==> src/rtl/isolde_xif_commit_buffer.sv <==
// ----------------------------------------------------------------------------
// isolde_xif_commit_buffer
//   Holds offloaded instructions accepted on the XIF issue channel, together
//   with their source operands, until the CPU commits or kills them.
//   Committed entries leave in issue order through a valid/ready port.
//   Killed entries are retired silently, one per cycle.
//
// Ports
//   clk_i, rst_ni           clock, asynchronous active-low reset
//   issue_*_i / issue_*_o   XIF issue handshake, operands and accept response
//   commit_*_i              XIF commit channel (id, kill)
//   out_*                   committed head towards the execution unit
//   count_o                 occupied entries, including uncommitted and killed
//   unexp_commit_o          sticky flag: a commit id matched no live entry
// ----------------------------------------------------------------------------
module isolde_xif_commit_buffer #(
  parameter int unsigned X_ID_WIDTH  = 4,
  parameter int unsigned X_NUM_RS    = 2,
  parameter int unsigned X_RFR_WIDTH = 32,
  parameter int unsigned DEPTH       = 4
) (
  input  logic                              clk_i,
  input  logic                              rst_ni,
  input  logic                              issue_valid_i,
  output logic                              issue_ready_o,
  input  logic [31:0]                       issue_instr_i,
  input  logic [X_ID_WIDTH-1:0]             issue_id_i,
  input  logic [X_NUM_RS*X_RFR_WIDTH-1:0]   issue_rs_i,
  input  logic [X_NUM_RS-1:0]               issue_rs_valid_i,
  input  logic                              issue_accept_i,
  output logic                              issue_accept_o,
  input  logic                              commit_valid_i,
  input  logic [X_ID_WIDTH-1:0]             commit_id_i,
  input  logic                              commit_kill_i,
  output logic                              out_valid_o,
  input  logic                              out_ready_i,
  output logic [31:0]                       out_instr_o,
  output logic [X_ID_WIDTH-1:0]             out_id_o,
  output logic [X_NUM_RS*X_RFR_WIDTH-1:0]   out_rs_o,
  output logic [$clog2(DEPTH+1)-1:0]        count_o,
  output logic                              unexp_commit_o
);

  localparam int unsigned RS_W  = X_NUM_RS * X_RFR_WIDTH;
  localparam int unsigned PTR_W = $clog2(DEPTH);
  localparam int unsigned CNT_W = $clog2(DEPTH + 1);

  // Per-entry status bits
  logic [DEPTH-1:0] valid_q, valid_d;
  logic [DEPTH-1:0] cmt_q, cmt_d;
  logic [DEPTH-1:0] kill_q, kill_d;

  // Per-entry payload, written only on allocation
  logic [31:0]           instr_q [DEPTH];
  logic [X_ID_WIDTH-1:0] id_q    [DEPTH];
  logic [RS_W-1:0]       rs_q    [DEPTH];

  logic [PTR_W-1:0] head_q, head_d;
  logic [PTR_W-1:0] tail_q, tail_d;
  logic [CNT_W-1:0] count_q, count_d;
  logic             unexp_q, unexp_d;

  logic             ready_c;
  logic             alloc_c;
  logic             pop_c;
  logic             new_hit_c;
  logic [DEPTH-1:0] hit_c;

  // Ready depends only on registered occupancy, so a same-cycle pop never raises it
  assign ready_c        = rst_ni & (count_q < CNT_W'(DEPTH)) & (&issue_rs_valid_i);
  assign alloc_c        = issue_valid_i & ready_c & issue_accept_i;
  assign issue_ready_o  = ready_c;
  assign issue_accept_o = issue_accept_i & ready_c;

  // Commit lookup against live, not yet committed entries
  always_comb begin
    hit_c = '0;
    for (int unsigned i = 0; i < DEPTH; i++) begin
      hit_c[i] = valid_q[i] & ~cmt_q[i] & (id_q[i] == commit_id_i);
    end
  end

  // A commit that only matches the entry being written this cycle lands on the new entry
  assign new_hit_c = commit_valid_i & ~(|hit_c) & alloc_c & (issue_id_i == commit_id_i);

  // Killed heads retire unconditionally; committed heads wait for the consumer
  assign pop_c = valid_q[head_q] & (kill_q[head_q] | (cmt_q[head_q] & out_ready_i));

  // Next-state for status bits, pointers, occupancy and the sticky flag
  always_comb begin
    valid_d = valid_q;
    cmt_d   = cmt_q;
    kill_d  = kill_q;
    head_d  = head_q + PTR_W'(pop_c);
    tail_d  = tail_q + PTR_W'(alloc_c);
    count_d = count_q + CNT_W'(alloc_c) - CNT_W'(pop_c);
    unexp_d = unexp_q | (commit_valid_i & ~(|hit_c) & ~new_hit_c);

    if (commit_valid_i) begin
      for (int unsigned i = 0; i < DEPTH; i++) begin
        if (hit_c[i]) begin
          cmt_d[i]  = 1'b1;
          kill_d[i] = commit_kill_i;
        end
      end
    end

    if (pop_c) begin
      valid_d[head_q] = 1'b0;
    end

    if (alloc_c) begin
      valid_d[tail_q] = 1'b1;
      cmt_d[tail_q]   = new_hit_c;
      kill_d[tail_q]  = new_hit_c & commit_kill_i;
    end
  end

  // Control state registers
  always_ff @(posedge clk_i or negedge rst_ni) begin
    if (!rst_ni) begin
      valid_q <= '0;
      cmt_q   <= '0;
      kill_q  <= '0;
      head_q  <= '0;
      tail_q  <= '0;
      count_q <= '0;
      unexp_q <= 1'b0;
    end else begin
      valid_q <= valid_d;
      cmt_q   <= cmt_d;
      kill_q  <= kill_d;
      head_q  <= head_d;
      tail_q  <= tail_d;
      count_q <= count_d;
      unexp_q <= unexp_d;
    end
  end

  // Payload storage
  always_ff @(posedge clk_i or negedge rst_ni) begin
    if (!rst_ni) begin
      for (int unsigned i = 0; i < DEPTH; i++) begin
        instr_q[i] <= '0;
        id_q[i]    <= '0;
        rs_q[i]    <= '0;
      end
    end else if (alloc_c) begin
      instr_q[tail_q] <= issue_instr_i;
      id_q[tail_q]    <= issue_id_i;
      rs_q[tail_q]    <= issue_rs_i;
    end
  end

  assign out_valid_o    = valid_q[head_q] & cmt_q[head_q] & ~kill_q[head_q];
  assign out_instr_o    = instr_q[head_q];
  assign out_id_o       = id_q[head_q];
  assign out_rs_o       = rs_q[head_q];
  assign count_o        = count_q;
  assign unexp_commit_o = unexp_q;

  // Protocol sanity checks
  logic dup_id_c;
  logic cmt_twice_c;

  always_comb begin
    dup_id_c    = 1'b0;
    cmt_twice_c = 1'b0;
    for (int unsigned i = 0; i < DEPTH; i++) begin
      for (int unsigned j = i + 1; j < DEPTH; j++) begin
        if (valid_q[i] && valid_q[j] && (id_q[i] == id_q[j])) dup_id_c = 1'b1;
      end
      if (commit_valid_i && valid_q[i] && cmt_q[i] && (id_q[i] == commit_id_i)) cmt_twice_c = 1'b1;
    end
  end

  a_unique_ids: assert property (@(posedge clk_i) disable iff (!rst_ni) !dup_id_c);
  a_no_recommit: assert property (@(posedge clk_i) disable iff (!rst_ni) !cmt_twice_c);
  a_count_bound: assert property (@(posedge clk_i) disable iff (!rst_ni) count_q <= CNT_W'(DEPTH));

endmodule

==> config.mk <==
export PLATFORM = asap7
export DESIGN_NAME = isolde_xif_commit_buffer
export DESIGN_NICKNAME = d
export VERILOG_FILES = /design/src/rtl/isolde_xif_commit_buffer.sv
export SDC_FILE = /design/constraint.sdc
export NUM_CORES = 1
export LEC_CHECK = 0
export BUFFER_PORTS_ARGS = -buffer_cell BUFx4_ASAP7_75t_R
export CORE_MARGIN = 3
export CORE_UTILIZATION = 50
export CORNER = BC
export CTS_CLUSTER_SIZE = 10
export DETAILED_ROUTE_END_ITERATION = 10
export PLACE_DENSITY = 0.71
export SYNTH_ARGS = -nofsm -noshare
export SYNTH_HDL_FRONTEND = slang
export SYNTH_SLANG_ARGS = --single-unit
==> constraint.sdc <==
# times in ps, capacitances in fF
create_clock -name clk_i -period 700 [get_ports clk_i]
set_input_delay 70 -clock clk_i [delete_from_list [all_inputs] [get_ports clk_i]]
set_output_delay 70 -clock clk_i [all_outputs]
set_load 1 [all_outputs]
==> summary.txt, run 1 <==
Outcome: finished clean
Place WS: 282.6 ps
CTS tree: done
Fmax: 1823 MHz
Pre-Repair DR Iteration Count: 5
Commonest cells after routing, fill and taps aside: 590 x AO21x1, 420 x DFFASRHQNx1, 420 x TIEHIx1
Min Tclk post-route: 548.5 ps
Area Growth Syn to Fin: 16.04%
Cell area after synthesis: 312.7 sq um
Worst slew pin tran: 273.6 ps
Grt total ovfl: 0
Initial Util: 51.01%
Arrival @ worst endpoint: 479 ps
First-pass GRT wire length: 10880 microns
I/O Pins: 220
Vias: 21490
Setup TNS: 0 ps
Synth Register Bits: 420
Clock-pin slew on the worst setup and hold paths: 9 ps
Routed wire length: 7139 microns
Wire length per cell: 2.424 microns
Yosys cell types: 33
Seq/Total Area, Yosys: 50.92%
Setup crit end: out_valid_o
Setup crit end kind: output port
Sw frac: 32.06%
Number of clock sinks: 420
Period utilization: 78.36%
# diodes: 0
PnR Total Power: 4.477 mW
Final HPWL DP: 4469 microns
Leak Pwr: 190.5 nW
Clock tree buffer depth: 3
Number of global-route vias before repair: 19480
Worst R2R End: count_o[2]
Layout Nets: 2877
Fillers: 3190
Core box area: 613.0 sq um
Fin cells: 2945
Die area: 961.4 sq um
CP Data Required Time: 630 ps
Die X: 31.01 microns
Fin Hold WS: 12.12 ps
Largest net degree at the start of global routing: 157
Layout cell share with drive strength beyond 1: 24.14%
Max-slew headroom: 14.52%
Max Cap Viol: 0
Final number of setup-violating endpoints: 0
WS Path Type: reg -> out
Die height: 31.01 microns
Yosys warns: 1
Setup Buffers After CTS: 0
Root Driver: BUFx8
Slew Limit Fails: 0
Max FO, Critical Path: 124
Final hold vios: 0
CTS Buf Count: 47
GR Util All Layers: 8.640%
Pwr/cell area: 12340 nW/um^2
Gate power share: 44.5%
Synthesized netlist cell count: 2216
# resized after CTS: 0
CP startpoint kind: flip-flop
Pint: 3.042 mW
Clk_skew: 7.221 ps
M2 wire length: 2528 microns
Class of the worst hold path: in -> async
Final WS setup: 151.5 ps
Row cnt: 91
M4 WL: 872 microns
DRC: 0
RePlAce Congestion: 0.5477
Reg2Reg Launch Point: head_q[0]
Commonest non-fill, non-tap cell in the layout: AO21x1
Reported net switching power: 1.435 mW
Worst-skew pair later-pin latency: 73 ps
H-tree levels: 2
Routed wl M3: 3379 microns
Clock power share: 21.5%
Initial DRC Count: 481
Part of the power in registers: 34.0%
R2r setup slk: 213 ps
Via density: 7.295
Placed Cells: 2894
RSZ-0062 raised after global routing: false
ANT nets after route: 0
Avg Cell Area, Syn: 0.1411 sq um
Number of port buffers: 219
Worst Setup SP: head_q[0]
FF-to-FF path depth: 10
Hold_buf cts: 1
Peak VDD IR: 4259 uV
[registers in the layout, indices dropped and copies added, names as in the netlist]
name and count:
rs_q 256, instr_q 128, id_q 16, cmt_q 4
kill_q 4, valid_q 4, count_o 3, head_q 2
tail_q 2, unexp_commit_o 1
[how the worst min path moves through the flow]
stage / startpoint / end / slack (ps) / cells after the start
6_report: rst_ni / rs_q[69] / 12 / 2
5_1_grt: rst_ni / rs_q[69] / 7 / 2
3_3_place_gp: valid_q[1] / valid_q[1] / 40 / 1
2_1_floorplan: valid_q[1] / valid_q[1] / 38 / 1
3_5_place_dp: valid_q[1] / valid_q[1] / 40 / 1
4_1_cts: rst_ni / rs_q[53] / 10 / 2
[metal layers]
metal | GRT usage (%) | part of all wire (%) | vias to the layer above
M7 | 0 | 0 | -
M6 | 0 | 0 | 0
M5 | 2.765 | 5.0 | 0
M4 | 3.254 | 12 | 237
M3 | 17.03 | 47 | 1388
M2 | 19.34 | 35 | 12030
M1 | - | - | 7827
[synthesized netlist by cell type]
cell / count / area (sq um)
OR4x1: 4 / 0.4082
FAx1: 1 / 0.2041
AO21x2: 10 / 1.021
OR5x1: 2 / 0.2333
TIEHIx1: 1 / 0.04374
XNOR2x2: 17 / 2.726
OAI21x1: 5 / 0.5832
NOR2x1: 307 / 26.86
INVx2: 1 / 0.05832
BUFx2: 104 / 7.582
OA211x2: 109 / 12.71
AND4x1: 2 / 0.2041
DFFASRHQNx1: 420 / 159.2
INVx1: 218 / 9.535
AO222x2: 1 / 0.1750
AO21x1: 590 / 51.61
NAND2x1: 109 / 9.535
BUFx6f: 20 / 2.916
BUFx4f: 9 / 1.050
OA21x2: 11 / 1.123
AND2x2: 207 / 18.11
AND3x1: 9 / 0.7873
OR3x1: 6 / 0.5249
AOI21x1: 1 / 0.1166
AO22x1: 2 / 0.2624
AND3x4: 1 / 0.2041
NAND3x1: 1 / 0.1604
AND5x2: 1 / 0.2916
BUFx3: 30 / 2.624
XOR2x2: 1 / 0.1604
AND5x1: 1 / 0.1166
AOI22x1: 4 / 0.5832
OR2x2: 11 / 0.9623
[area by class of cell]
class	count	area [sq um]	area share [%]
Clock buffer	49	14.99	4.130
Inverter	219	9.608	2.648
Multi-Input combinational cell	1413	129.8	35.78
Sequential cell	420	159.2	43.88
Tap cell	182	5.307	1.463
Tie cell	420	18.37	5.063
Timing Repair Buffer	242	25.53	7.036
[through the flow]
stage,util (%),cell area (sq um)
2_1_floorplan,-,331.0
3_5_place_dp,56.67,347.4
3_3_place_gp,56.67,347.4
4_1_cts,59.13,362.4
5_1_grt,59.20,362.9
6_report,59.20,362.9
[kinds of logic after synthesis]
| family | count (synthesis) | share of synthesized area (%) |
|---|---|---|
| other | 1 | 0.01399 |
| XOR/XNOR | 18 | 0.9232 |
| buffers and inverters | 382 | 7.600 |
| AND/OR/NAND/NOR | 661 | 18.67 |
| AO/OA/AOI/OAI | 733 | 21.81 |
| flip-flops | 420 | 50.92 |
| adder cells (fa/ha/maj) | 1 | 0.06528 |
[critical path, cell delays in order, from the launching register on]
cell         delay, ps
DFFASRHQNx1        103
BUFx24              49
BUFx24              27
OA211x2             62
AO21x1              20
OA211x2             29
BUFx4               20
[power by group through the flow]
stage | logic (mW) | registers, mW | clock network (mW)
floorplan | 1.48 | 1.50 | 0
global placement | 1.96 | 1.53 | 0
detailed placement | 1.98 | 1.54 | 0
CTS | 1.99 | 1.52 | 0.968
global route | 2.09 | 1.54 | 0.998
finish | 1.99 | 1.52 | 0.960
Note: power is estimated with default switching activity, not from simulation.
==> inputs of run 2 (changes only) <==
- PLACE_DENSITY: 0.71 -> 0.73
- clock period: 700 -> 470 ps (I/O delays scaled with it)
==> summary.txt, run 2 (same netlist as run 1, synthesis figures left out) <==
Outcome: finished clean
Hold_sp: issue_rs_i[3]
I/O Pins: 220
Clock power share: 21.5%
Leak Pwr: 197.9 nW
Core box area: 613.0 sq um
Gate power share: 44.5%
Placement Cell Area: 348.8 sq um
Fillers: 3138
Die height: 31.01 microns
RePlAce Congestion: 0.5610
CP peak stage delay: 86 ps
Die X: 31.01 microns
Clock tree buffer depth: 3
Row cnt: 91
Grt total ovfl: 0
Hold_buf cts: 126
Place WS: 131.9 ps
R2r setup slk: 142 ps
CP Data Required Time: 423 ps
Layout Nets: 3021
Via density: 7.150
CTS tree: done
Cell family with most CP delay: flip-flops
RSZ-0062 raised after global routing: false
Worst Hold Path Cells: 3
Reported net switching power: 2.154 mW
# diodes: 0
Biggest regs: rs_q: 256 flops, instr_q: 128 flops, id_q: 16 flops
Area Growth Syn to Fin: 19.50%
Part of the power in registers: 34.0%
DRC: 0
Arrival @ worst endpoint: 368 ps
Slowest stage cell, crit path: DFFASRHQNx1
Pre-Repair DR Iteration Count: 4
Fin cells: 3090
Reg2Reg Launch Point: count_o[2]
Peak VDD IR: 5492 uV
Fmax: 2407 MHz
Die area: 961.4 sq um
Largest net degree at the start of global routing: 113
Final hold vios: 0
Worst-skew pair later-pin latency: 74 ps
Buf/Inv on CP: 2
Clock-pin slew on the worst setup and hold paths: 9 ps
Placed Cells: 2907
Setup Buffers After CTS: 0
Worst R2R End: rs_q[120]
Max-slew headroom: 1.489%
Commonest cells after routing, fill and taps aside: 590 x AO21x1, 420 x DFFASRHQNx1, 420 x TIEHIx1
Crit path cell chain: BUFx6f -> OA211x2 -> AO21x1 -> BUFx4
ANT nets after route: 0
Max Cap Viol: 0
Number of port buffers: 219
Number of global-route vias before repair: 20300
Slew Limit Fails: 0
Routed wire length: 7295 microns
M4 WL: 938 microns
M2 wire length: 2511 microns
Initial DRC Count: 578
Design Area, Final: 373.7 sq um
First-pass GRT wire length: 11230 microns
GR Util All Layers: 8.865%
CP startpoint kind: flip-flop
Routed wl M3: 3592 microns
WS Path Type: reg -> out
CTS Buf Count: 47
Final HPWL DP: 4622 microns
Period utilization: 88.38%
Root Driver: BUFx8
Initial Util: 51.01%
Min-Delay Endpoint: rs_q[131]
Pwr/cell area: 17840 nW/um^2
Pint: 4.511 mW
FF-to-FF path depth: 5
Setup TNS: 0 ps
Class of the worst hold path: in -> reg
Sw frac: 32.32%
Max FO, Critical Path: 90
Final number of setup-violating endpoints: 0
Number of clock sinks: 420
Max reg flops: 256
Vias: 22090
Wire length per cell: 2.361 microns
Clk_skew: 7.615 ps
Worst slew pin tran: 315.2 ps
H-tree levels: 2
# resized after CTS: 0
Commonest non-fill, non-tap cell in the layout: AO21x1
Setup crit end kind: output port
Top reg by flops: rs_q
Final WS setup: 54.60 ps
Layout cell share with drive strength beyond 1: 27.92%
Min Tclk post-route: 415.4 ps
## run 2: cell types whose count changed in the layout (fill, tap and decap cells not counted), sizes merged
cell     delta
BUF       +143
CKINVDC     +1
INV         +1
## run 2: power groups by stage
stage | Clock, mW | Sequential, mW | Combinational (mW)
global placement | 0 | 2.27 | 2.91
finish | 1.43 | 2.26 | 2.97
detailed placement | 0 | 2.28 | 2.94
global route | 1.49 | 2.29 | 3.11
floorplan | 0 | 2.24 | 2.20
CTS | 1.44 | 2.26 | 2.98
## run 2: worst register-to-register path, stage by stage, from the launching register on
cell,delay (ps)
DFFASRHQNx1,50
AND4x1,34
AND3x1,41
AND3x4,53
NOR2x1,119
AO21x1,22
## run 2: layout make-up
type | count | area [sq um] | share of cell area [%]
inverters | 219 | 9.608 | 2.571
flip-flops and latches | 420 | 159.2 | 42.61
multi-input cells | 1413 | 129.8 | 34.75
well taps | 182 | 5.307 | 1.420
clock buffers | 48 | 14.67 | 3.925
tie cells | 420 | 18.37 | 4.916
clock inverters | 2 | 0.5249 | 0.1405
repair buffers | 386 | 36.14 | 9.672
## run 2: how the worst max path moves through the flow
stage | start | end | slack (ps) | cells past startpoint
4_1_cts | head_q[1] | out_rs_o[0] | 71 | 5
6_report | head_q[0] | out_rs_o[52] | 55 | 4
2_1_floorplan | head_q[0] | count_o[2] | 227 | 9
3_3_place_gp | rst_ni | rs_q[72] | 133 | 6
3_5_place_dp | rst_ni | rs_q[121] | 132 | 7
5_1_grt | head_q[1] | out_rs_o[0] | 54 | 5
## run 2: routing by layer
layer  share of wire [%]  track usage (%)  vias to the layer above
M4                    13            3.091                      202
M6                     0                0                        0
M2                    34            19.96                    12330
M7                     0                0                        -
M5                   3.5            2.040                        0
M3                    49            18.16                     1447
M1                     -                -                     8116
## run 2: through the flow
| step | total power [mW] | util, % | hold slack (ps) |
|---|---|---|---|
| final | 6.665 | 60.96 | 4.464 |
| after global routing | 6.893 | 60.96 | 0.1508 |
| after CTS | 6.682 | 60.88 | 0.03009 |
| after detailed placement | 5.221 | 56.90 | 40.65 |
| after global placement | 5.184 | 56.90 | 40.49 |
| after floorplan | 4.433 | - | 30.10 |
==> inputs of run 3 (changes only) <==
- BUFFER_PORTS_ARGS: -buffer_cell BUFx4_ASAP7_75t_R -> unset
- DONT_BUFFER_PORTS: unset -> 1
- PLACE_DENSITY: 0.73 -> 0.68
==> summary.txt, run 3 (same netlist as run 1, synthesis figures left out) <==
RSZ-0062 raised after global routing: false
Placement Cell Area: 328.0 sq um
# diodes: 0
ANT nets after route: 0
Routed wire length: 7468 microns
Commonest cells after routing, fill and taps aside: 590 x AO21x1, 420 x DFFASRHQNx1, 420 x TIEHIx1
Min Tclk post-route: 408.7 ps
Core box area: 613.0 sq um
DRC: 0
Initial Util: 51.01%
Period utilization: 86.96%
Pre-Repair DR Iteration Count: 4
Fin Hold WS: -0.5299 ps
Setup TNS: 0 ps
Wire length per cell: 2.378 microns
Pint: 4.210 mW
Clk_skew: 7.813 ps
Placed Cells: 2701
Row cnt: 91
Pwr/cell area: 17100 nW/um^2
CP startpoint kind: flip-flop
Failing checks: hold timing
Area Growth Syn to Fin: 18.82%
Sw frac: 33.73%
Max Cap Viol: 0
Final HPWL DP: 4574 microns
Clock power share: 22.4%
Clock-pin slew on the worst setup and hold paths: 9 ps
Slew Limit Fails: 0
Root Driver: BUFx8
PnR Total Power: 6.353 mW
Fin cells: 3141
Number of port buffers: 0
Commonest non-fill, non-tap cell in the layout: AO21x1
Max-slew headroom: 6.593%
Peak VDD IR: 7862 uV
CP Data Required Time: 423 ps
Setup crit end kind: output port
Via density: 7.238
Fillers: 3132
Grt total ovfl: 0
Number of clock sinks: 420
Place WS: 78.04 ps
Largest net degree at the start of global routing: 157
GR Util All Layers: 9.058%
CTS tree: done
Fmax: 2447 MHz
Die height: 31.01 microns
Number of global-route vias before repair: 20720
Leak Pwr: 198.7 nW
Worst-skew pair later-pin latency: 74 ps
CTS Buf Count: 47
Layout cell share with drive strength beyond 1: 29.17%
WS Path Type: reg -> out
Design Area, Final: 371.5 sq um
Worst slew pin tran: 298.9 ps
Layout Nets: 3072
Max FO, Critical Path: 64
RePlAce Congestion: 0.5600
Clock tree buffer depth: 3
H-tree levels: 2
Outcome: finished, violations left
Class of the worst hold path: in -> async
Gate power share: 41.9%
Part of the power in registers: 35.7%
Vias: 22740
Final number of setup-violating endpoints: 0
Die X: 31.01 microns
Biggest regs: rs_q: 256 flops, instr_q: 128 flops, id_q: 16 flops
M2 wire length: 2642 microns
M4 WL: 981 microns
Top reg by flops: rs_q
First-pass GRT wire length: 11420 microns
Routed wl M3: 3559 microns
Final hold vios: 1
I/O Pins: 220
Final WS setup: 61.28 ps
Reported net switching power: 2.143 mW
Max reg flops: 256
Arrival @ worst endpoint: 362 ps
Initial DRC Count: 513
Final Core Density: 60.61%
Die area: 961.4 sq um
[run 3: timing repair]
item | 4_1_cts | 5_1_grt
hold buffers | 388 | 1
hold endpoints to repair | 530 | 1
setup buffers | 0 | 0
[run 3: area by class of cell]
cell class	count	area, sq um	share of cell area, %
inverters	219	9.608	2.586
multi-input cells	1413	129.8	34.95
clock buffers	47	14.35	3.861
well taps	182	5.307	1.428
tie cells	420	18.37	4.944
flip-flops and latches	420	159.2	42.85
repair buffers	437	34.41	9.261
clock inverters	3	0.4374	0.1177
[run 3: path summary, 6_finish.rpt]
check | startpoint | to | slack, ps | cells past startpoint
min reg2reg | valid_q[3] | valid_q[3] | 41 | 1
max reg2reg | head_q[0] | count_o[2] | 155 | 8
max | head_q[0] | out_rs_o[55] | 61 | 3
min | rst_ni | rs_q[169] | -0.5 | 2
min in group clk_i | issue_rs_i[14] | rs_q[78] | 4 | 3
max in group asynchronous | rst_ni | rs_q[201] | 343 | 3
[run 3: worst max-delay path, cell delays in order (launching register included)]
cell	delay, ps
DFFASRHQNx1	100
BUFx3	58
OA211x2	54
AO21x1	22
[run 3: power groups by stage]
stage / clock (mW) / sequential, mW / combinational (mW)
after floorplan: 0 / 2.24 / 2.20
after global placement: 0 / 2.28 / 2.42
after detailed placement: 0 / 2.29 / 2.44
after CTS: 1.43 / 2.27 / 2.67
after global routing: 1.47 / 2.29 / 2.80
final: 1.42 / 2.27 / 2.66
[run 3: routing by layer]
metal | track usage, % | part of all wire (%) | up-vias
M1 | - | - | 8218
M7 | 0 | 0 | -
M5 | 2.391 | 3.8 | 0
M4 | 2.977 | 13 | 211
M3 | 17.85 | 48 | 1567
M6 | 0 | 0 | 0
M2 | 21.15 | 35 | 12740
